Note: the PDK is modified. The flow below ran on IHP SG13G2 with a modified .lib file, in which the cells' delays, pin capacitances and power were randomly rescaled. The results are therefore not those of the original IHP SG13G2. The other PDK files (.lef, .gds, wire RC) are unchanged.

## config.mk

```make
export PLATFORM = ihp-sg13g2
export DESIGN_NAME = cpu_step_ctrl
export DESIGN_NICKNAME = d
export VERILOG_FILES = /design/src/rtl/cpu_ctrl_pkg.sv /design/src/rtl/btn_debounce.sv /design/src/rtl/cpu_step_ctrl.sv
export SDC_FILE = /design/constraint.sdc
export NUM_CORES = 1
export LEC_CHECK = 0
export ABC_AREA = 1
export BUFFER_PORTS_ARGS = -buffer_cell sg13g2_buf_1
export CORE_MARGIN = 24
export CORE_UTILIZATION = 25
export DETAILED_ROUTE_END_ITERATION = 8
export LIB_FILES = /design/modified/sg13g2_stdcell_typ_1p20V_25C.lib
export MAX_ROUTING_LAYER = Metal4
export SLEW_MARGIN = 20
export SYNTH_ARGS = -nofsm -noshare
export SYNTH_HDL_FRONTEND = slang
export SYNTH_SLANG_ARGS = --single-unit
export TNS_END_PERCENT = 30
```

## constraint.sdc

```tcl
create_clock -name clk -period 0.9 [get_ports clk]
set_input_delay 0.09 -clock clk [delete_from_list [all_inputs] [get_ports clk]]
set_output_delay 0.09 -clock clk [all_outputs]
set_load 0.005 [all_outputs]
```

## src/rtl/cpu_ctrl_pkg.sv

```systemverilog
// Shared encodings for the multi-cycle CPU step controller: FSM state codes,
// opcodes, ALU operation and PC source selects.
package cpu_ctrl_pkg;

    typedef enum logic [2:0] {
        ST_IDLE   = 3'd0,
        ST_FETCH  = 3'd1,
        ST_DECODE = 3'd2,
        ST_EXEC   = 3'd3,
        ST_MEM    = 3'd4,
        ST_WB     = 3'd5
    } state_t;

    localparam logic [2:0] OP_ADD = 3'd0;
    localparam logic [2:0] OP_SUB = 3'd1;
    localparam logic [2:0] OP_AND = 3'd2;
    localparam logic [2:0] OP_OR  = 3'd3;
    localparam logic [2:0] OP_LW  = 3'd4;
    localparam logic [2:0] OP_SW  = 3'd5;
    localparam logic [2:0] OP_BEQ = 3'd6;
    localparam logic [2:0] OP_J   = 3'd7;

    localparam logic [1:0] ALU_ADD = 2'd0;
    localparam logic [1:0] ALU_SUB = 2'd1;
    localparam logic [1:0] ALU_AND = 2'd2;
    localparam logic [1:0] ALU_OR  = 2'd3;

    localparam logic [1:0] PC_SRC_INC    = 2'd0;
    localparam logic [1:0] PC_SRC_BRANCH = 2'd1;
    localparam logic [1:0] PC_SRC_JUMP   = 2'd2;

    // R-type opcodes map straight onto the ALU encoding; BEQ compares by
    // subtraction; loads/stores compute an address with an add.
    function automatic logic [1:0] alu_for_op(input logic [2:0] op);
        logic [1:0] res;
        case (op)
            OP_ADD, OP_SUB, OP_AND, OP_OR: res = op[1:0];
            OP_BEQ:                        res = ALU_SUB;
            default:                       res = ALU_ADD;
        endcase
        return res;
    endfunction

endpackage

```

## src/rtl/btn_debounce.sv

```systemverilog
// Manual-step button conditioner: two-flop synchroniser, consecutive-sample
// debounce counter, and a one-cycle pulse on each accepted rising edge.
module btn_debounce #(
    parameter int DEBOUNCE_CYCLES = 4
) (
    input  logic clk,
    input  logic rst_n,
    input  logic btn,
    output logic pulse
);

    localparam int CW = $clog2(DEBOUNCE_CYCLES + 1);

    logic          sync1_reg;
    logic          sync2_reg;
    logic          level_reg;
    logic          level_d_reg;
    logic          pulse_reg;
    logic [CW-1:0] cnt_reg;

    // Bring the raw button into the clock domain.
    always_ff @(posedge clk or negedge rst_n) begin
        if (!rst_n) begin
            sync1_reg <= 1'b0;
            sync2_reg <= 1'b0;
        end else begin
            sync1_reg <= btn;
            sync2_reg <= sync1_reg;
        end
    end

    // Accept a new level only after DEBOUNCE_CYCLES consecutive differing samples;
    // a sample equal to the current level restarts the run.
    always_ff @(posedge clk or negedge rst_n) begin
        if (!rst_n) begin
            level_reg <= 1'b0;
            cnt_reg   <= '0;
        end else if (sync2_reg == level_reg) begin
            cnt_reg <= '0;
        end else if (cnt_reg == CW'(DEBOUNCE_CYCLES - 1)) begin
            level_reg <= sync2_reg;
            cnt_reg   <= '0;
        end else begin
            cnt_reg <= cnt_reg + CW'(1);
        end
    end

    // Registered rising-edge detect so a held button yields a single pulse.
    always_ff @(posedge clk or negedge rst_n) begin
        if (!rst_n) begin
            level_d_reg <= 1'b0;
            pulse_reg   <= 1'b0;
        end else begin
            level_d_reg <= level_reg;
            pulse_reg   <= level_reg & ~level_d_reg;
        end
    end

    assign pulse = pulse_reg;

endmodule

```

## src/rtl/cpu_step_ctrl.sv

```systemverilog
// Multi-cycle sequencer: FETCH/DECODE/EXEC/MEM/WB walked one step per tick,
// where a tick is either free-run (run) or a debounced manual step press.
// Strobes are tick-qualified so each fires for exactly one cycle per step.
module cpu_step_ctrl
    import cpu_ctrl_pkg::*;
#(
    parameter int DEBOUNCE_CYCLES = 4,
    parameter int CNT_W           = 8
) (
    input  logic             clk,
    input  logic             rst_n,
    input  logic             step,
    input  logic             run,
    input  logic [2:0]       op,
    input  logic             zero,
    output logic             pc_wr,
    output logic [1:0]       pc_src,
    output logic             ir_wr,
    output logic [1:0]       alu_op,
    output logic             mem_rd,
    output logic             mem_wr,
    output logic             reg_wr,
    output logic [2:0]       state,
    output logic [CNT_W-1:0] instr_cnt
);

    state_t           state_reg;
    state_t           state_next;
    logic [CNT_W-1:0] instr_cnt_reg;
    logic             retire;
    logic             illegal;
    logic             run_sync1_reg;
    logic             run_sync2_reg;
    logic             step_pulse;
    logic             tick;

    btn_debounce #(
        .DEBOUNCE_CYCLES(DEBOUNCE_CYCLES)
    ) u_step_db (
        .clk   (clk),
        .rst_n (rst_n),
        .btn   (step),
        .pulse (step_pulse)
    );

    // Run is a level switch; it only needs synchronising, not debouncing.
    always_ff @(posedge clk or negedge rst_n) begin
        if (!rst_n) begin
            run_sync1_reg <= 1'b0;
            run_sync2_reg <= 1'b0;
        end else begin
            run_sync1_reg <= run;
            run_sync2_reg <= run_sync1_reg;
        end
    end

    assign tick = run_sync2_reg | step_pulse;

    // Next-state, strobe and select decode for the current state and opcode.
    always_comb begin
        state_next = state_reg;
        retire     = 1'b0;
        illegal    = 1'b0;
        ir_wr      = 1'b0;
        pc_wr      = 1'b0;
        pc_src     = PC_SRC_INC;
        alu_op     = ALU_ADD;
        mem_rd     = 1'b0;
        mem_wr     = 1'b0;
        reg_wr     = 1'b0;
        case (state_reg)
            ST_IDLE: state_next = ST_FETCH;
            ST_FETCH: begin
                ir_wr      = tick;
                pc_wr      = tick;
                state_next = ST_DECODE;
            end
            ST_DECODE: begin
                if (op == OP_J) begin
                    pc_src     = PC_SRC_JUMP;
                    pc_wr      = tick;
                    retire     = 1'b1;
                    state_next = ST_FETCH;
                end else begin
                    state_next = ST_EXEC;
                end
            end
            ST_EXEC: begin
                alu_op = alu_for_op(op);
                if (op == OP_BEQ) begin
                    pc_src     = PC_SRC_BRANCH;
                    pc_wr      = tick & zero;
                    retire     = 1'b1;
                    state_next = ST_FETCH;
                end else if (op == OP_LW || op == OP_SW) begin
                    state_next = ST_MEM;
                end else if (op == OP_J) begin
                    // Jumps retire in DECODE; recover if op changed underneath.
                    state_next = ST_FETCH;
                end else begin
                    state_next = ST_WB;
                end
            end
            ST_MEM: begin
                mem_rd = tick & (op == OP_LW);
                mem_wr = tick & (op == OP_SW);
                if (op == OP_SW) begin
                    retire     = 1'b1;
                    state_next = ST_FETCH;
                end else begin
                    state_next = ST_WB;
                end
            end
            ST_WB: begin
                alu_op     = alu_for_op(op);
                reg_wr     = tick;
                retire     = 1'b1;
                state_next = ST_FETCH;
            end
            default: begin
                illegal    = 1'b1;
                state_next = ST_IDLE;
            end
        endcase
    end

    // State advances on a tick; unused codes fall back to IDLE unconditionally.
    always_ff @(posedge clk or negedge rst_n) begin
        if (!rst_n) begin
            state_reg     <= ST_IDLE;
            instr_cnt_reg <= '0;
        end else begin
            if (tick || illegal) begin
                state_reg <= state_next;
            end
            if (tick && retire) begin
                instr_cnt_reg <= instr_cnt_reg + CNT_W'(1);
            end
        end
    end

    assign state     = state_reg;
    assign instr_cnt = instr_cnt_reg;

endmodule

```

## ihp-sg13g2_excerpts/config.mk

```make
# Excerpt of ihp-sg13g2/config.mk
# A value set with ?= is a default, which the design's own settings replace.
export DONT_USE_CELLS += \
sg13g2_lgcp_1 \
sg13g2_sighold \
sg13g2_slgcp_1 \
sg13g2_dfrbp_2
export IO_PLACER_V ?= Metal2
export IO_PLACER_H ?= Metal3
export MIN_ROUTING_LAYER    ?= Metal2
export MAX_ROUTING_LAYER    ?= Metal5
```

## ihp-sg13g2_excerpts/tech.lef

```lef
# Excerpt of ihp-sg13g2/lef/sg13g2_tech.lef
LAYER Metal2
  TYPE ROUTING ;
  DIRECTION VERTICAL ;
  PITCH 0.48 ;
  WIDTH 0.20 ;
END Metal2
LAYER Metal3
  TYPE ROUTING ;
  DIRECTION HORIZONTAL ;
  PITCH 0.42 ;
  WIDTH 0.20 ;
END Metal3
LAYER Metal4
  TYPE ROUTING ;
  DIRECTION VERTICAL ;
  PITCH 0.48 ;
  WIDTH 0.20 ;
END Metal4
LAYER Metal5
  TYPE ROUTING ;
  DIRECTION HORIZONTAL ;
  PITCH 0.42 ;
  WIDTH 0.20 ;
END Metal5
# Excerpt of ihp-sg13g2/lef/sg13g2_stdcell.lef
SITE CoreSite
  CLASS CORE ;
  SIZE 0.48 BY 3.78 ;
END CoreSite
```

## ihp-sg13g2_excerpts/setRC.tcl

```tcl
# Excerpt of ihp-sg13g2/setRC.tcl
# kohm/um and pF/um, for estimates until the routed wires are extracted.
set_layer_rc -layer Metal2 -resistance 2.53519E-03 -capacitance 1.69121E-04
set_layer_rc -layer Metal3 -resistance 1.54329E-03 -capacitance 1.82832E-04
set_layer_rc -layer Metal4 -resistance 6.31424E-04 -capacitance 1.66454E-04
set_layer_rc -layer Metal5 -resistance 6.84051E-04 -capacitance 8.57431E-05
set_wire_rc -signal -resistance 2.07259E-03 -capacitance 1.73072E-04
set_wire_rc -clock -resistance 2.48603E-03 -capacitance 1.44812E-04
```

## ihp-sg13g2_excerpts/modified/cells.lib

```liberty
/* modified .lib (not the original values) */
/* Excerpt of the modified library that the flow read. It holds, for a selection of cell families,
   the type with the most instances after synthesis of the first run. Some cells of the worst setup
   path after synthesis of the first run are included. Delay tables are given for some arcs of that
   path, cut to the rows and columns near its slews and loads. Where several tables fit an arc's
   edges, the slowest sets its delay; tables that set no delay on this path are left out. Further
   tables are examples, with their first few index points only. Other cells, attributes and tables
   are omitted. */
/* /design/modified/sg13g2_stdcell_typ_1p20V_25C.lib (modified) */
library (sg13g2_stdcell_typ_1p20V_25C) {
  delay_model : table_lookup;
  capacitive_load_unit (1,pf);
  leakage_power_unit : "1pW";
  time_unit : "1ns";
  voltage_unit : "1V";
  nom_voltage : 1.2;
  power_lut_template (POWER_7x7ds1) {
    variable_1 : input_transition_time;
    variable_2 : total_output_net_capacitance;
  }
  lu_table_template (TIMING_DELAY_7x7ds1) {
    variable_1 : input_net_transition;
    variable_2 : total_output_net_capacitance;
  }
  power_lut_template (passive_POWER_7x1ds1) {
    variable_1 : input_transition_time;
  }
  cell (sg13g2_a21oi_1) {
    area : 9.072;
    cell_leakage_power : 95.0159;
    pin (Y) {
      direction : "output";
      function : "!((A1*A2)+B1)";
    }
    pin (A1) {
      direction : "input";
      capacitance : 0.00310434;
    }
    pin (A2) {
      direction : "input";
      capacitance : 0.00314097;
    }
    pin (B1) {
      direction : "input";
      capacitance : 0.00296464;
    }
  }
  cell (sg13g2_a21oi_2) {
    area : 14.5152;
    pin (Y) {
      direction : "output";
      function : "!((A1*A2)+B1)";
      timing () {
        related_pin : "A1";
        timing_sense : negative_unate;
        timing_type : combinational;
        cell_rise (TIMING_DELAY_7x7ds1) {
          index_1 ("0.0186, 0.0966");
          index_2 ("0.001, 0.0468, 0.078");
          values ( \
            "0.0409816, 0.171379, 0.258242", \
            "0.064606, 0.202457, 0.289762" \
          );
        }
      }
    }
    pin (A1) {
      direction : "input";
      capacitance : 0.00598743;
    }
    pin (A2) {
      direction : "input";
      capacitance : 0.00626269;
    }
    pin (B1) {
      direction : "input";
      capacitance : 0.00580931;
    }
  }
  cell (sg13g2_and2_1) {
    area : 9.072;
    cell_leakage_power : 118.345;
    pin (X) {
      direction : "output";
      function : "(A*B)";
      timing () {
        related_pin : "A";
        timing_sense : positive_unate;
        timing_type : combinational;
        cell_fall (TIMING_DELAY_7x7ds1) {
          index_1 ("0.0186, 0.0966, 0.174");
          index_2 ("0.001, 0.0234");
          values ( \
            "0.0445406, 0.0887154", \
            "0.0710506, 0.116327", \
            "0.0875739, 0.134116" \
          );
        }
      }
    }
    pin (A) {
      direction : "input";
      capacitance : 0.00350873;
    }
    pin (B) {
      direction : "input";
      capacitance : 0.00349985;
    }
  }
  cell (sg13g2_dfrbpq_1) {
    area : 48.9888;
    cell_leakage_power : 505.411;
    pin (Q) {
      direction : "output";
      function : "IQ";
      timing () {
        related_pin : "CLK";
        timing_sense : non_unate;
        timing_type : rising_edge;
        cell_fall (TIMING_DELAY_7x7ds1) {
          index_1 ("0.0186, 0.0966");
          index_2 ("0.001, 0.0234, 0.039");
          values ( \
            "0.135771, 0.184024, 0.214483", \
            "0.168867, 0.217231, 0.247811" \
          );
        }
      }
    }
    pin (CLK) {
      direction : "input";
      capacitance : 0.00387755;
      internal_power () {
        rise_power (passive_POWER_7x1ds1) {
          index_1 ("0.0186, 0.0966");
          values ( \
            "0.00751182, 0.00724914" \
          );
        }
      }
    }
    pin (D) {
      direction : "input";
      capacitance : 0.00198747;
    }
    pin (RESET_B) {
      direction : "input";
      capacitance : 0.00712132;
    }
    ff (IQ,IQN) {
      clear : "RESET_B'";
      clocked_on : "CLK";
      next_state : "D";
    }
  }
  cell (sg13g2_inv_1) {
    area : 5.4432;
    cell_leakage_power : 45.9923;
    pin (Y) {
      direction : "output";
      function : "!(A)";
    }
    pin (A) {
      direction : "input";
      capacitance : 0.00392841;
    }
  }
  cell (sg13g2_inv_2) {
    area : 7.2576;
    pin (Y) {
      direction : "output";
      function : "!(A)";
      timing () {
        related_pin : "A";
        timing_sense : negative_unate;
        timing_type : combinational;
        cell_rise (TIMING_DELAY_7x7ds1) {
          index_1 ("0.0186, 0.0966, 0.174");
          index_2 ("0.001, 0.0468");
          values ( \
            "0.0209217, 0.0986335", \
            "0.0393863, 0.148258", \
            "0.048352, 0.187323" \
          );
        }
      }
    }
    pin (A) {
      direction : "input";
      capacitance : 0.00777459;
    }
  }
  cell (sg13g2_mux2_1) {
    area : 18.144;
    cell_leakage_power : 187.218;
    pin (X) {
      direction : "output";
      function : "(!S*A0)+(S*A1)";
      timing () {
        related_pin : "A0";
        timing_sense : positive_unate;
        timing_type : combinational;
        cell_rise (TIMING_DELAY_7x7ds1) {
          index_1 ("0.0186, 0.0966, 0.174");
          index_2 ("0.001, 0.0234");
          values ( \
            "0.0723191, 0.136964", \
            "0.104828, 0.169777", \
            "0.12695, 0.192716" \
          );
        }
      }
    }
    pin (A0) {
      direction : "input";
      capacitance : 0.0035313;
    }
    pin (A1) {
      direction : "input";
      capacitance : 0.00366345;
    }
    pin (S) {
      direction : "input";
      capacitance : 0.00641389;
    }
  }
  cell (sg13g2_nand2_1) {
    area : 7.2576;
    cell_leakage_power : 43.8726;
    pin (Y) {
      direction : "output";
      function : "!(A*B)";
      timing () {
        related_pin : "A";
        timing_sense : negative_unate;
        timing_type : combinational;
        cell_fall (TIMING_DELAY_7x7ds1) {
          index_1 ("0.0966, 0.174");
          index_2 ("0.001, 0.0234, 0.039");
          values ( \
            "0.0518726, 0.162287, 0.225573", \
            "0.0644572, 0.197174, 0.264786" \
          );
        }
      }
      internal_power () {
        related_pin : "B";
        rise_power (POWER_7x7ds1) {
          index_1 ("0.0186, 0.0966, 0.174");
          index_2 ("0.001, 0.0234");
          values ( \
            "0.00118925, 0.0012792", \
            "0.00109625, 0.00119621", \
            "0.00116717, 0.00115861" \
          );
        }
      }
    }
    pin (A) {
      direction : "input";
      capacitance : 0.00337654;
    }
    pin (B) {
      direction : "input";
      capacitance : 0.0034844;
    }
  }
  cell (sg13g2_nor2_1) {
    area : 7.2576;
    cell_leakage_power : 62.1926;
    pin (Y) {
      direction : "output";
      function : "!(A+B)";
      timing () {
        related_pin : "A";
        timing_sense : negative_unate;
        timing_type : combinational;
        cell_rise (TIMING_DELAY_7x7ds1) {
          index_1 ("0.0186, 0.0966");
          index_2 ("0.001, 0.0234");
          values ( \
            "0.049079, 0.202313", \
            "0.0767644, 0.238727" \
          );
        }
      }
    }
    pin (A) {
      direction : "input";
      capacitance : 0.00395288;
    }
    pin (B) {
      direction : "input";
      capacitance : 0.00379478;
    }
  }
  cell (sg13g2_o21ai_1) {
    area : 9.072;
    cell_leakage_power : 115.242;
    pin (Y) {
      direction : "output";
      function : "!((A1+A2)*B1)";
      timing () {
        related_pin : "A1";
        timing_sense : negative_unate;
        timing_type : combinational;
        cell_rise (TIMING_DELAY_7x7ds1) {
          index_1 ("0.0186, 0.0966, 0.174");
          index_2 ("0.001, 0.0234");
          values ( \
            "0.0768677, 0.257171", \
            "0.109651, 0.294437", \
            "0.130967, 0.32633" \
          );
        }
      }
    }
    pin (A1) {
      direction : "input";
      capacitance : 0.00441673;
    }
    pin (A2) {
      direction : "input";
      capacitance : 0.00437619;
    }
    pin (B1) {
      direction : "input";
      capacitance : 0.00420462;
    }
  }
  cell (sg13g2_xnor2_1) {
    area : 14.5152;
    cell_leakage_power : 192.819;
    pin (Y) {
      direction : "output";
      function : "!(A^B)";
      timing () {
        related_pin : "B";
        timing_sense : positive_unate;
        timing_type : combinational;
        when : "A";
        cell_fall (TIMING_DELAY_7x7ds1) {
          index_1 ("0.0186, 0.0966, 0.174");
          index_2 ("0.001, 0.0234");
          values ( \
            "0.0525161, 0.119129", \
            "0.0758893, 0.144263", \
            "0.091066, 0.160285" \
          );
        }
      }
      internal_power () {
        related_pin : "B";
        rise_power (POWER_7x7ds1) {
          index_1 ("0.0186, 0.0966");
          index_2 ("0.001, 0.0234");
          values ( \
            "0.00906831, 0.00903062", \
            "0.00868392, 0.00886364" \
          );
        }
      }
    }
    pin (A) {
      direction : "input";
      capacitance : 0.0053407;
    }
    pin (B) {
      direction : "input";
      capacitance : 0.00483389;
    }
  }
}
```

The following results are with the modified .lib, not the original.
=== The excerpt's cells in the synthesized netlist of the first run ===
{| class="wikitable"
|+ Instances and area
! library cell !! count !! total area (sq um)
|-
| nand2_1 || 22 || 159.7
|-
| dfrbpq_1 || 21 || 1028.8
|-
| inv_1 || 9 || 49.0
|-
| nor2_1 || 7 || 50.8
|-
| xnor2_1 || 6 || 87.1
|-
| and2_1 || 4 || 36.3
|-
| inv_2 || 4 || 29.0
|-
| a21oi_1 || 3 || 27.2
|-
| o21ai_1 || 3 || 27.2
|-
| mux2_1 || 1 || 18.1
|-
| a21oi_2 || 1 || 14.5
|-
| other types (14) || 30 || 324.7
|-
| all cells || 111 || 1852.5
|}

=== Worst setup path after synthesis of the first run, arc by arc ===
OpenSTA, ideal clock, no wires.

* Kind: flip-flop to flip-flop
* Clock arrival at the launching flip-flop: 0.0000 ns

{| class="wikitable"
|+ Arcs
! library cell !! arc !! edge in and out !! slew at the input (ns) !! fanout !! output load (pF) !! cell delay (ns)
|-
| dfrbpq_1 || CLK -> Q || rise -> fall || 0.0000 || 5 || 0.0234 || 0.1761
|-
| inv_2 || A -> Y || fall -> rise || 0.0692 || 5 || 0.0176 || 0.0684
|-
| and3_2 || B -> X || rise -> rise || 0.0598 || 2 || 0.0103 || 0.1236
|-
| nand2_2 || A -> Y || rise -> fall || 0.0383 || 3 || 0.0109 || 0.0548
|-
| and2_1 || A -> X || fall -> fall || 0.0484 || 1 || 0.0060 || 0.0647
|-
| a21oi_2 || A1 -> Y || fall -> rise || 0.0241 || 9 || 0.0368 || 0.1451
|-
| nand2_1 || A -> Y || rise -> fall || 0.1722 || 1 || 0.0048 || 0.0867
|-
| xnor2_1 || B -> Y || fall -> fall || 0.0649 || 1 || 0.0020 || 0.0694
|}

* Data arrival time: 0.7887 ns
* Data required time: 0.7941 ns
* Setup slack: 0.0054 ns

The following results are with the modified .lib, not the original.
==> reports/results.txt, run 1 <==
Status = finished, violations left
Failing checks = negative setup slack
First-pass GRT wire length = 5623 um
Die width = 134.1 um
Number of global-route vias before repair = 908
Crit path max fanout = 2
Cells after synthesis = 111
Peak VDD IR = 5.264 mV
Pwr per Cell Area = 1015 nW/um^2
Synth area leaders = dfrbpq_1 (56%), nand2_1 (8.6%), xnor2_1 (4.7%)
Max Clock Skew = 2.323 ps
Initial Util = 0.2593
Total track usage = 0.04018
Slew Limit Fails = 0
Nets@finish = 190
CTS H-tree depth = 2
Final setup viols = 5
Hold slack final = 173.4 ps
Unrepaired setup endpoints after global routing = yes
Core Util, Final = 0.3512
Drt drc = 0
Yosys reg bits = 21
Crit-path cells = inv_4 -> nand2_2 -> buf_2 -> nor2_2 -> inv_2 -> buf_2 -> nor3_2 -> buf_2
Startpoint type of the worst setup path = register
Synth Net Count = 119
Placeable Area = 7145 um^2
Insertion delay to the later sink of the worst-skew pair = 170 ps
Worst hold stages = 0
Synth Cell Area = 1853 um^2
Critical Path Sink Type = output port
Reg2reg setup slack = 0 ps
Min-Delay Endpoint = run_sync2_reg$_DFF_PN0_
RePlAce Congestion = 0.5935
WS Path Type = register to output port
Sequential power share = 0.478
Area share of the largest cell type after synthesis = 0.5553
Site Rows = 22
Worst Max-Slew Pin Slew = 178.0 ps
Die Y = 134.1 um
CP required = 810 ps
CTS tree = built
Gr ovfl total = 0
Hold Vio Cnt, Final = 0
Post-DRT Antenna Nets = 0
CTS Root Cell = buf_4
Hold Startpoint = run_sync1_reg$_DFF_PN0_
Worst path max stage delay = 180 ps
Max-fanout violation count = 0
Leak = 291.1 nW
Largest net degree at the start of global routing = 9
Initial DRC count = 25
Inserted Diodes = 0
HPWL after DPL = 2689 um
Pint = 0.001655 W
Cell mode on critical path = buf_2
Pre-CTS WS = -24.11 ps
WL Metal2 = 2027 um
Vias = 865
Hold Path Class = register to register
CTS clk-pin slew, worst paths = 40 ps
Combinational share of power = 0.356
Syn avg cell area = 16.69 um^2
Routed Metal3 length = 1459 um
Sw Pwr = 0.0008925 W
Synth-to-layout area growth = 35.46%
Slew margin rel. = 0.9290
Cts bufs inserted = 5
Via density = 4.727
Reg2Reg Launch Point = state[1]$_DFFE_PN0P_
Yosys cell types = 25
Switch share = 0.3503
R2R cell count = 9
Die ar. = 17980 um^2
Worst R2R End = instr_cnt[2]$_DFFE_PN0P_
Detail-routed net length per standard cell = 19.16 um
Clk network pwr share = 0.166
Fin worst setup slack = -102.0 ps
Antenna violations before repair = 0
Max Clk Rate = 998.0 MHz
N_taps = 0
Arrival @ worst endpoint = 910 ps
CTS sink count = 21
Area leader, netlist = dfrbpq_1
Maxcap violations = 0
DRT Pass-1 Iters = 3
Critical path's slowest cell = dfrbpq_2
WL final = 3507 um
Warnings, synthesis = 1
Minimum clock period = 1002 ps
Port Buffers = 27
Max reg flops = 8
Longest Clk Path Bufs = 2
Ports = 28
Final period utilization = 1.113
Routed length on Metal4 = 20 um
Sequential share of the synthesized area = 0.5553
Fraction of layout cells with a size suffix above 1 = 0.2404
-- Yosys cell counts --
master and instances:
a21oi_1 3, a21oi_2 1, a221oi_1 1, a22oi_1 1
and2_1 4, and3_2 2, and4_1 1, dfrbpq_1 21
inv_1 9, inv_2 4, inv_4 1, mux2_1 1
nand2_1 22, nand2_2 3, nand2b_1 3, nand3_1 3
nor2_1 7, nor2_2 2, nor2b_1 3, nor2b_2 1
nor3_1 5, nor4_1 1, o21ai_1 3, xnor2_1 6
xor2_1 3
-- logic make-up (layout without fill, tap and decap cells) --
kind of cell,Yosys count,in the layout,share of synthesized area
flip-flops,21,21,0.5553
XOR/XNOR,9,9,0.07052
AO/OA/AOI/OAI,9,9,0.05091
multiplexers,1,1,0.009795
buffers and inverters,14,86,0.04799
AND/OR/NAND/NOR,57,57,0.2654
-- placed cells by master (no fill, tap or decap) --
master / instances
buf_1: 49
nand2_1: 21
dfrbpq_1: 18
buf_2: 12
inv_1: 11
xnor2_1: 6
buf_4: 6
nor2_2: 5
nor2_1: 4
and2_1: 4
nand2_2: 4
inv_2: 4
xor2_1: 3
nor3_1: 3
nand2b_1: 3
nand3_1: 3
nor2b_1: 3
o21ai_1: 3
dfrbpq_2: 3
and3_2: 2
inv_4: 2
a21oi_1: 2
nor3_2: 2
a21oi_2: 2
dlygate4sd3_1: 2
nor2b_2: 1
nor4_2: 1
mux2_1: 1
a22oi_1: 1
and4_1: 1
a221oi_1: 1
-- final cells by class --
cell class | count | area [um^2]
Timing Repair Buffer | 64 | 511.7
Multi-Input combinational cell | 76 | 780.2
Clock buffer | 5 | 72.58
Fill cell | 480 | 4636
Sequential cell | 21 | 1034
Inverter | 14 | 94.35
Clock inverter | 3 | 16.33
-- worst max path at each step --
stage                                to  cells past startpoint            startpoint  slack (ps)
6_report                         mem_wr                      8  state[1]$_DFFE_PN0P_        -100
5_1_grt                           pc_wr                      8  state[1]$_DFFE_PN0P_        -180
4_1_cts                          mem_rd                      7  state[1]$_DFFE_PN0P_        -100
3_5_place_dp                     mem_rd                      7  state[1]$_DFFE_PN0P_         -20
3_3_place_gp   instr_cnt[5]$_DFFE_PN0P_                      9                 op[1]          -9
2_1_floorplan  instr_cnt[4]$_DFFE_PN0P_                      7  state[0]$_DFFE_PN0P_           5
-- what timing repair did --
| action | 4_1_cts | 5_1_grt |
|---|---|---|
| hold buffers | 1 | 1 |
| setup endpoints to repair | 7 | 19 |
| pin swaps | 2 | 4 |
| hold endpoints to repair | 1 | 1 |
| setup buffers | 8 | 2 |
| resized for setup | 12 | 9 |
-- routing by layer --
layer / global-route usage / share of wire
Metal5: - / 0
Metal2: 0.07365 / 0.58
Metal3: 0.04532 / 0.42
Metal4: 0 / 0.0057
-- critical path, delay by kind of cell (launching register included) --
family | cells | cell delay (ps)
buf+inv | 5 | 350
flops | 1 | 180
simple gates | 3 | 220
-- power groups by stage --
| stage | Combinational, W | Sequential [W] | Clock [W] |
|---|---|---|---|
| after floorplan | 0.000453 | 0.00124 | 0 |
| after global placement | 0.000809 | 0.00122 | 0 |
| after detailed placement | 0.000814 | 0.00122 | 0 |
| after CTS | 0.000892 | 0.00121 | 0.000437 |
| after global routing | 0.00103 | 0.00124 | 0.000472 |
| final | 0.000906 | 0.00122 | 0.000424 |
-- metrics by stage --
step           total power, W  instances  TNS (ps)  instance area, um^2
2_1_floorplan        0.001689        111         0                 1853
3_3_place_gp         0.002028        167    -9.592                 2273
3_5_place_dp         0.002035        167    -132.9                 2273
4_1_cts              0.002535        184    -463.0                 2480
5_1_grt              0.002745        183     -1623                 2509
6_report             0.002548        183    -394.9                 2509
No activity file was read; power rests on OpenSTA's default activity.
==> inputs of run 2 (changes only) <==
- BUFFER_PORTS_ARGS: -buffer_cell sg13g2_buf_1 -> default
- DONT_BUFFER_PORTS: default -> 1
- GPL_TIMING_DRIVEN: default -> 1
The following results are with the modified .lib, not the original.
==> reports/results.txt, run 2 (synthesis gave the netlist of run 1 again) <==
Detail-routed net length per standard cell = 22.24 um (was 19.16 um)
CTS clk-pin slew, worst paths = 40 ps (about the same)
Leak = 309.5 nW (was 291.1 nW)
Status = finished, violations left (unchanged)
Drt drc = 0 (unchanged)
Die Y = 134.1 um (unchanged)
DRT Pass-1 Iters = 4 (was 3)
Fin worst setup slack = -52.72 ps (was -102.0 ps)
Initial DRC count = 31 (was 25)
Site Rows = 22 (unchanged)
Final setup viols = 8 (was 5)
CTS H-tree depth = 2 (unchanged)
Maxcap violations = 0 (unchanged)
Final period utilization = 1.059 (was 1.113)
Core Util, Final = 0.3230 (was 0.3512)
Startpoint type of the worst setup path = register (unchanged)
Gr ovfl total = 0 (unchanged)
Via density = 5.270 (was 4.727)
Number of global-route vias before repair = 781 (was 908)
Placeable Area = 7145 um^2 (unchanged)
Nets@finish = 159 (was 190)
Commonest non-fill, non-tap cell in the layout = buf_1 (unchanged)
Unrepaired setup endpoints after global routing = yes (unchanged)
Crit-path cells = inv_4 -> nand2_2 -> buf_2 -> nor2_2 -> inv_2 -> nor4_2 -> buf_1 (was inv_4 -> nand2_2 -> buf_2 -> nor2_2 -> inv_2 -> buf_2 -> nor3_2 -> buf_2)
Minimum clock period = 952.7 ps (was 1002 ps)
Critical path's slowest cell = dfrbpq_2 (unchanged)
Peak VDD IR = 5.785 mV (was 5.264 mV)
Setup TNS = -163.6 ps (was -394.9 ps)
Arrival @ worst endpoint = 860 ps (was 910 ps)
Longest Clk Path Bufs = 2 (unchanged)
Post-DRT Antenna Nets = 0 (unchanged)
Failing checks = negative setup slack (unchanged)
WS Path Type = register to output port (unchanged)
Die ar. = 17980 um^2 (unchanged)
Max-fanout violation count = 0 (unchanged)
Max Clk Rate = 1050 MHz (was 998.0 MHz)
Worst Max-Slew Pin Slew = 172.4 ps (was 178.0 ps)
Largest net degree at the start of global routing = 22 (was 9)
Cts bufs inserted = 5 (unchanged)
WL final = 3380 um (was 3507 um)
Total track usage = 0.03735 (was 0.04018)
Initial Util = 0.2593 (unchanged)
Insertion delay to the later sink of the worst-skew pair = 170 ps (about the same)
Vias = 801 (was 865)
Design Area, Final = 2308 um^2 (was 2509 um^2)
Most frequent cells in the layout = buf_1 (24), nand2_1 (21), dfrbpq_1 (18), inv_1 (11) (was buf_1 (49), nand2_1 (21), dfrbpq_1 (18), buf_2 (12), inv_1 (11))
Synth-to-layout area growth = 24.58% (was 35.46%)
Register area = 1034 um^2 (unchanged)
CP required = 810 ps (about the same)
FILL cells = 461 (was 480)
Ports = 28 (unchanged)
Multi-input logic area = 778.4 um^2 (was 780.2 um^2)
Pwr per Cell Area = 1098 nW/um^2 (was 1015 nW/um^2)
Slew margin rel. = 0.9313 (was 0.9290)
Worst path max stage delay = 180 ps (about the same)
Non-filler cells, final = 152 (was 183)
Max Clock Skew = 3.020 ps (was 2.323 ps)
First-pass GRT wire length = 5198 um (was 5623 um)
Slew Limit Fails = 0 (unchanged)
Hold Path Class = input port to async pin (was register to register)
Placed Cells incl. Taps = 134 (was 167)
Crit path max fanout = 3 (was 2)
Fraction of layout cells with a size suffix above 1 = 0.2434 (was 0.2404)
RePlAce Congestion = 0.6034 (was 0.5935)
Hold slack final = 7.075 ps (was 173.4 ps)
Inserted Diodes = 0 (unchanged)
Max reg flops = 8 (unchanged)
Placed Area = 2036 um^2 (was 2273 um^2)
Critical Path Sink Type = output port (unchanged)
Die width = 134.1 um (unchanged)
CTS sink count = 21 (unchanged)
HPWL after DPL = 2574 um (was 2689 um)
Antenna violations before repair = 0 (unchanged)
N_taps = 0 (unchanged)
Hold Vio Cnt, Final = 0 (unchanged)
Port Buffers = 0 (was 27)
CTS Root Cell = buf_4 (unchanged)
CTS tree = built (unchanged)
## run 2: where the power goes
group / internal [W] / switching (W) / total [W]
Sequential: 0.00110 / 0.000115 / 0.00121
Clock: 0.000175 / 0.000256 / 0.000431
Combinational: 0.000385 / 0.000506 / 0.000891
Total: 0.00166 / 0.000877 / 0.00253
## run 2: what timing repair did
action / CTS / global route
pin swaps: 1 / 1
gates resized for setup: 9 / 11
setup endpoints to repair: 8 / 16
hold buffers: 2 / 1
setup buffers: 4 / 3
endpoints found under the hold margin: 2 / 1
## run 2: per-stage QoR
step	total power, W	setup slack [ps]
2_1_floorplan	0.001689	5.386
3_3_place_gp	0.001938	13.13
3_5_place_dp	0.001950	2.822
4_1_cts	0.002447	-46.82
5_1_grt	0.002728	-122.7
6_report	0.002534	-52.72
## run 2: path summary, 6_finish.rpt
path	startpoint	to	slack, ps	cells past startpoint
min reg2reg	run_sync1_reg$_DFF_PN0_	run_sync2_reg$_DFF_PN0_	170	0
min in group clk	op[2]	state[0]$_DFFE_PN0P_	170	3
max reg2reg	state[1]$_DFFE_PN0P_	instr_cnt[5]$_DFFE_PN0P_	-10	8
min	rst_n	instr_cnt[4]$_DFFE_PN0P_	7	0
max	state[1]$_DFFE_PN0P_	mem_rd	-50	7
max in group asynchronous	rst_n	instr_cnt[3]$_DFFE_PN0P_	550	1
## run 2: metal layers
layer   wire length [um]  track usage
Metal2              1944      0.06639
Metal3              1427      0.04373
Metal4                 8            0
Metal5                 0            -
## run 2: worst max-delay path, delay by kind of cell (launching register included)
kind	cells	cell delay, ps
DFF	1	180
and+or+nand+nor	3	240
buffers and inverters	4	280
## run 2: final cells by class
cell class / instances / share of cell area
sequential: 21 / 0.4481
multi-input combinational: 76 / 0.3373
timing repair buffer: 33 / 0.1352
inverter: 14 / 0.04088
clock buffer: 5 / 0.03145
clock inverter: 3 / 0.007075
==> inputs of run 3 (changes only) <==
- PLACE_DENSITY_LB_ADDON: default -> 0.1
The following results are with the modified .lib, not the original.
==> reports/results.txt, run 3 (synthesis gave the netlist of run 1 again) <==
Status = finished, violations left (unchanged)
Failing checks = negative setup slack (unchanged)
Cts bufs inserted = 5 (unchanged)
Fin worst setup slack = -53.36 ps (was -52.72 ps)
Nets@finish = 160 (was 159)
Combinational share of power = 0.351 (about the same)
Crit-path cells = inv_2 -> nand2_2 -> buf_2 -> nor2_2 -> inv_2 -> nor4_2 -> buf_2 (was inv_4 -> nand2_2 -> buf_2 -> nor2_2 -> inv_2 -> nor4_2 -> buf_1)
Site Rows = 22 (unchanged)
Worst setup startpoint = state[1]$_DFFE_PN0P_ (unchanged)
Synth-to-layout area growth = 26.93% (was 24.58%)
Minimum clock period = 953.4 ps (was 952.7 ps)
Die width = 134.1 um (unchanged)
Pint = 0.001637 W (was 0.001657 W)
CTS tree = built (unchanged)
Pre-CTS WS = -18.59 ps (was 2.822 ps)
Switch share = 0.3538 (was 0.3462)
WL Metal2 = 1842 um (was 1944 um)
Inserted Diodes = 0 (unchanged)
CTS H-tree depth = 2 (unchanged)
RePlAce Congestion = 0.6402 (was 0.6034)
CTS clk-pin slew, worst paths = 40 ps (about the same)
Max Clk Rate = 1049 MHz (was 1050 MHz)
Slew margin rel. = 0.9335 (was 0.9313)
Arrival @ worst endpoint = 860 ps (about the same)
Worst Max-Slew Pin Slew = 166.8 ps (was 172.4 ps)
Routed Metal3 length = 1725 um (was 1427 um)
Total track usage = 0.03845 (was 0.03735)
Via density = 5.366 (was 5.270)
Clk network pwr share = 0.172 (was 0.170)
Slew Limit Fails = 0 (unchanged)
Drt drc = 0 (unchanged)
Final setup viols = 3 (was 8)
Number of global-route vias before repair = 847 (was 781)
Gr ovfl total = 0 (unchanged)
Placeable Area = 7145 um^2 (unchanged)
DRT Pass-1 Iters = 2 (was 4)
Initial Util = 0.2593 (unchanged)
Hold slack final = 6.413 ps (was 7.075 ps)
Die Y = 134.1 um (unchanged)
Setup TNS = -62.73 ps (was -163.6 ps)
Critical Path Sink Type = output port (unchanged)
Sequential power share = 0.477 (was 0.478)
Pwr per Cell Area = 1078 nW/um^2 (was 1098 nW/um^2)
Reg2Reg Launch Point = state[1]$_DFFE_PN0P_ (unchanged)
Sw Pwr = 0.0008965 W (was 0.0008773 W)
Maxcap violations = 0 (unchanged)
First-pass GRT wire length = 5385 um (was 5198 um)
Non-filler cells, final = 153 (was 152)
Commonest non-fill, non-tap cell in the layout = buf_1 (unchanged)
Ports = 28 (unchanged)
Die ar. = 17980 um^2 (unchanged)
Hold Path Class = input port to async pin (unchanged)
Worst path max stage delay = 180 ps (about the same)
Unrepaired setup endpoints after global routing = yes (unchanged)
CTS Root Cell = buf_4 (unchanged)
Post-DRT Antenna Nets = 0 (unchanged)
Final period utilization = 1.059 (about the same)
Peak VDD IR = 4.793 mV (was 5.785 mV)
Critical path's slowest cell = dfrbpq_2 (unchanged)
Crit path max fanout = 4 (was 3)
Insertion delay to the later sink of the worst-skew pair = 170 ps (about the same)
Max-fanout violation count = 0 (unchanged)
Port Buffers = 0 (unchanged)
Routed length on Metal4 = 0 um (was 8 um)
Max reg flops = 8 (unchanged)
Antenna violations before repair = 0 (unchanged)
Detail-routed net length per standard cell = 23.31 um (was 22.24 um)
FILL cells = 482 (was 461)
Most frequent cells in the layout = buf_1 (22), dfrbpq_1 (18), nand2_1 (17), inv_1 (10), nand2_2 (8) (was buf_1 (24), nand2_1 (21), dfrbpq_1 (18), inv_1 (11))
Longest Clk Path Bufs = 2 (unchanged)
WL final = 3567 um (was 3380 um)
Leak = 302.5 nW (was 309.5 nW)
Hold Vio Cnt, Final = 0 (unchanged)
CP required = 810 ps (about the same)
WS Path Type = register to output port (unchanged)
Largest net degree at the start of global routing = 22 (unchanged)
CTS sink count = 21 (unchanged)
Startpoint type of the worst setup path = register (unchanged)
N_taps = 0 (unchanged)
Fraction of layout cells with a size suffix above 1 = 0.3007 (was 0.2434)
Overall Power = 0.002534 W (about the same)
HPWL after DPL = 2702 um (was 2574 um)
Max Clock Skew = 2.256 ps (was 3.020 ps)
Vias = 821 (was 801)
Initial DRC count = 14 (was 31)
Placed Cells incl. Taps = 134 (unchanged)
-- run 3: worst paths after layout --
path,end,slack [ps],cells after the start
setup / recovery,mem_rd,-50,7
hold / removal,instr_cnt[4]$_DFFE_PN0P_,6,0
setup reg to reg,instr_cnt[4]$_DFFE_PN0P_,10,8
hold reg to reg,run_sync2_reg$_DFF_PN0_,180,0
max in group asynchronous,u_step_db.level_d_reg$_DFF_PN0_,480,1
min in group clk,state[0]$_DFFE_PN0P_,160,3
-- run 3: layout make-up --
type | count | area (um^2) | area share
repair buffers | 34 | 324.8 | 0.1381
flip-flops and latches | 21 | 1034 | 0.4398
inverters | 14 | 96.16 | 0.04090
clock inverters | 3 | 16.33 | 0.006944
clock buffers | 5 | 72.58 | 0.03086
multi-input cells | 76 | 807.4 | 0.3434
-- run 3: power groups by stage --
| stage | clock [W] | combinational (W) | sequential, W |
|---|---|---|---|
| after floorplan | 0 | 0.000453 | 0.00124 |
| after global placement | 0 | 0.000778 | 0.00121 |
| after detailed placement | 0 | 0.000779 | 0.00121 |
| after CTS | 0.000454 | 0.000861 | 0.00121 |
| after global routing | 0.000491 | 0.00101 | 0.00123 |
| final | 0.000436 | 0.000890 | 0.00121 |
-- run 3: layer usage --
metal	GRT usage	vias to the layer above	share of wire
Metal1	-	452	-
Metal2	0.06509	369	0.52
Metal4	0	0	0
Metal5	-	-	0
Metal3	0.04751	0	0.48
-- run 3: through the flow --
step | area, um^2 | util
floorplan | 1853 | -
global placement | 2038 | 0.2852
detailed placement | 2038 | 0.2852
CTS | 2244 | 0.3141
global route | 2351 | 0.3291
finish | 2351 | 0.3291
-- run 3: timing repair --
action	4_1_cts	5_1_grt
endpoints found under the setup margin	9	16
resized for setup	17	10
setup buffers	3	4
pin swaps	2	6
hold endpoints to repair	2	3
hold buffers	2	3
-- run 3: critical path: cells and delay by family, from the launching register on --
| family | cells | cell delay [ps] |
|---|---|---|
| and+or+nand+nor | 3 | 230 |
| buffers and inverters | 4 | 290 |
| DFF | 1 | 180 |
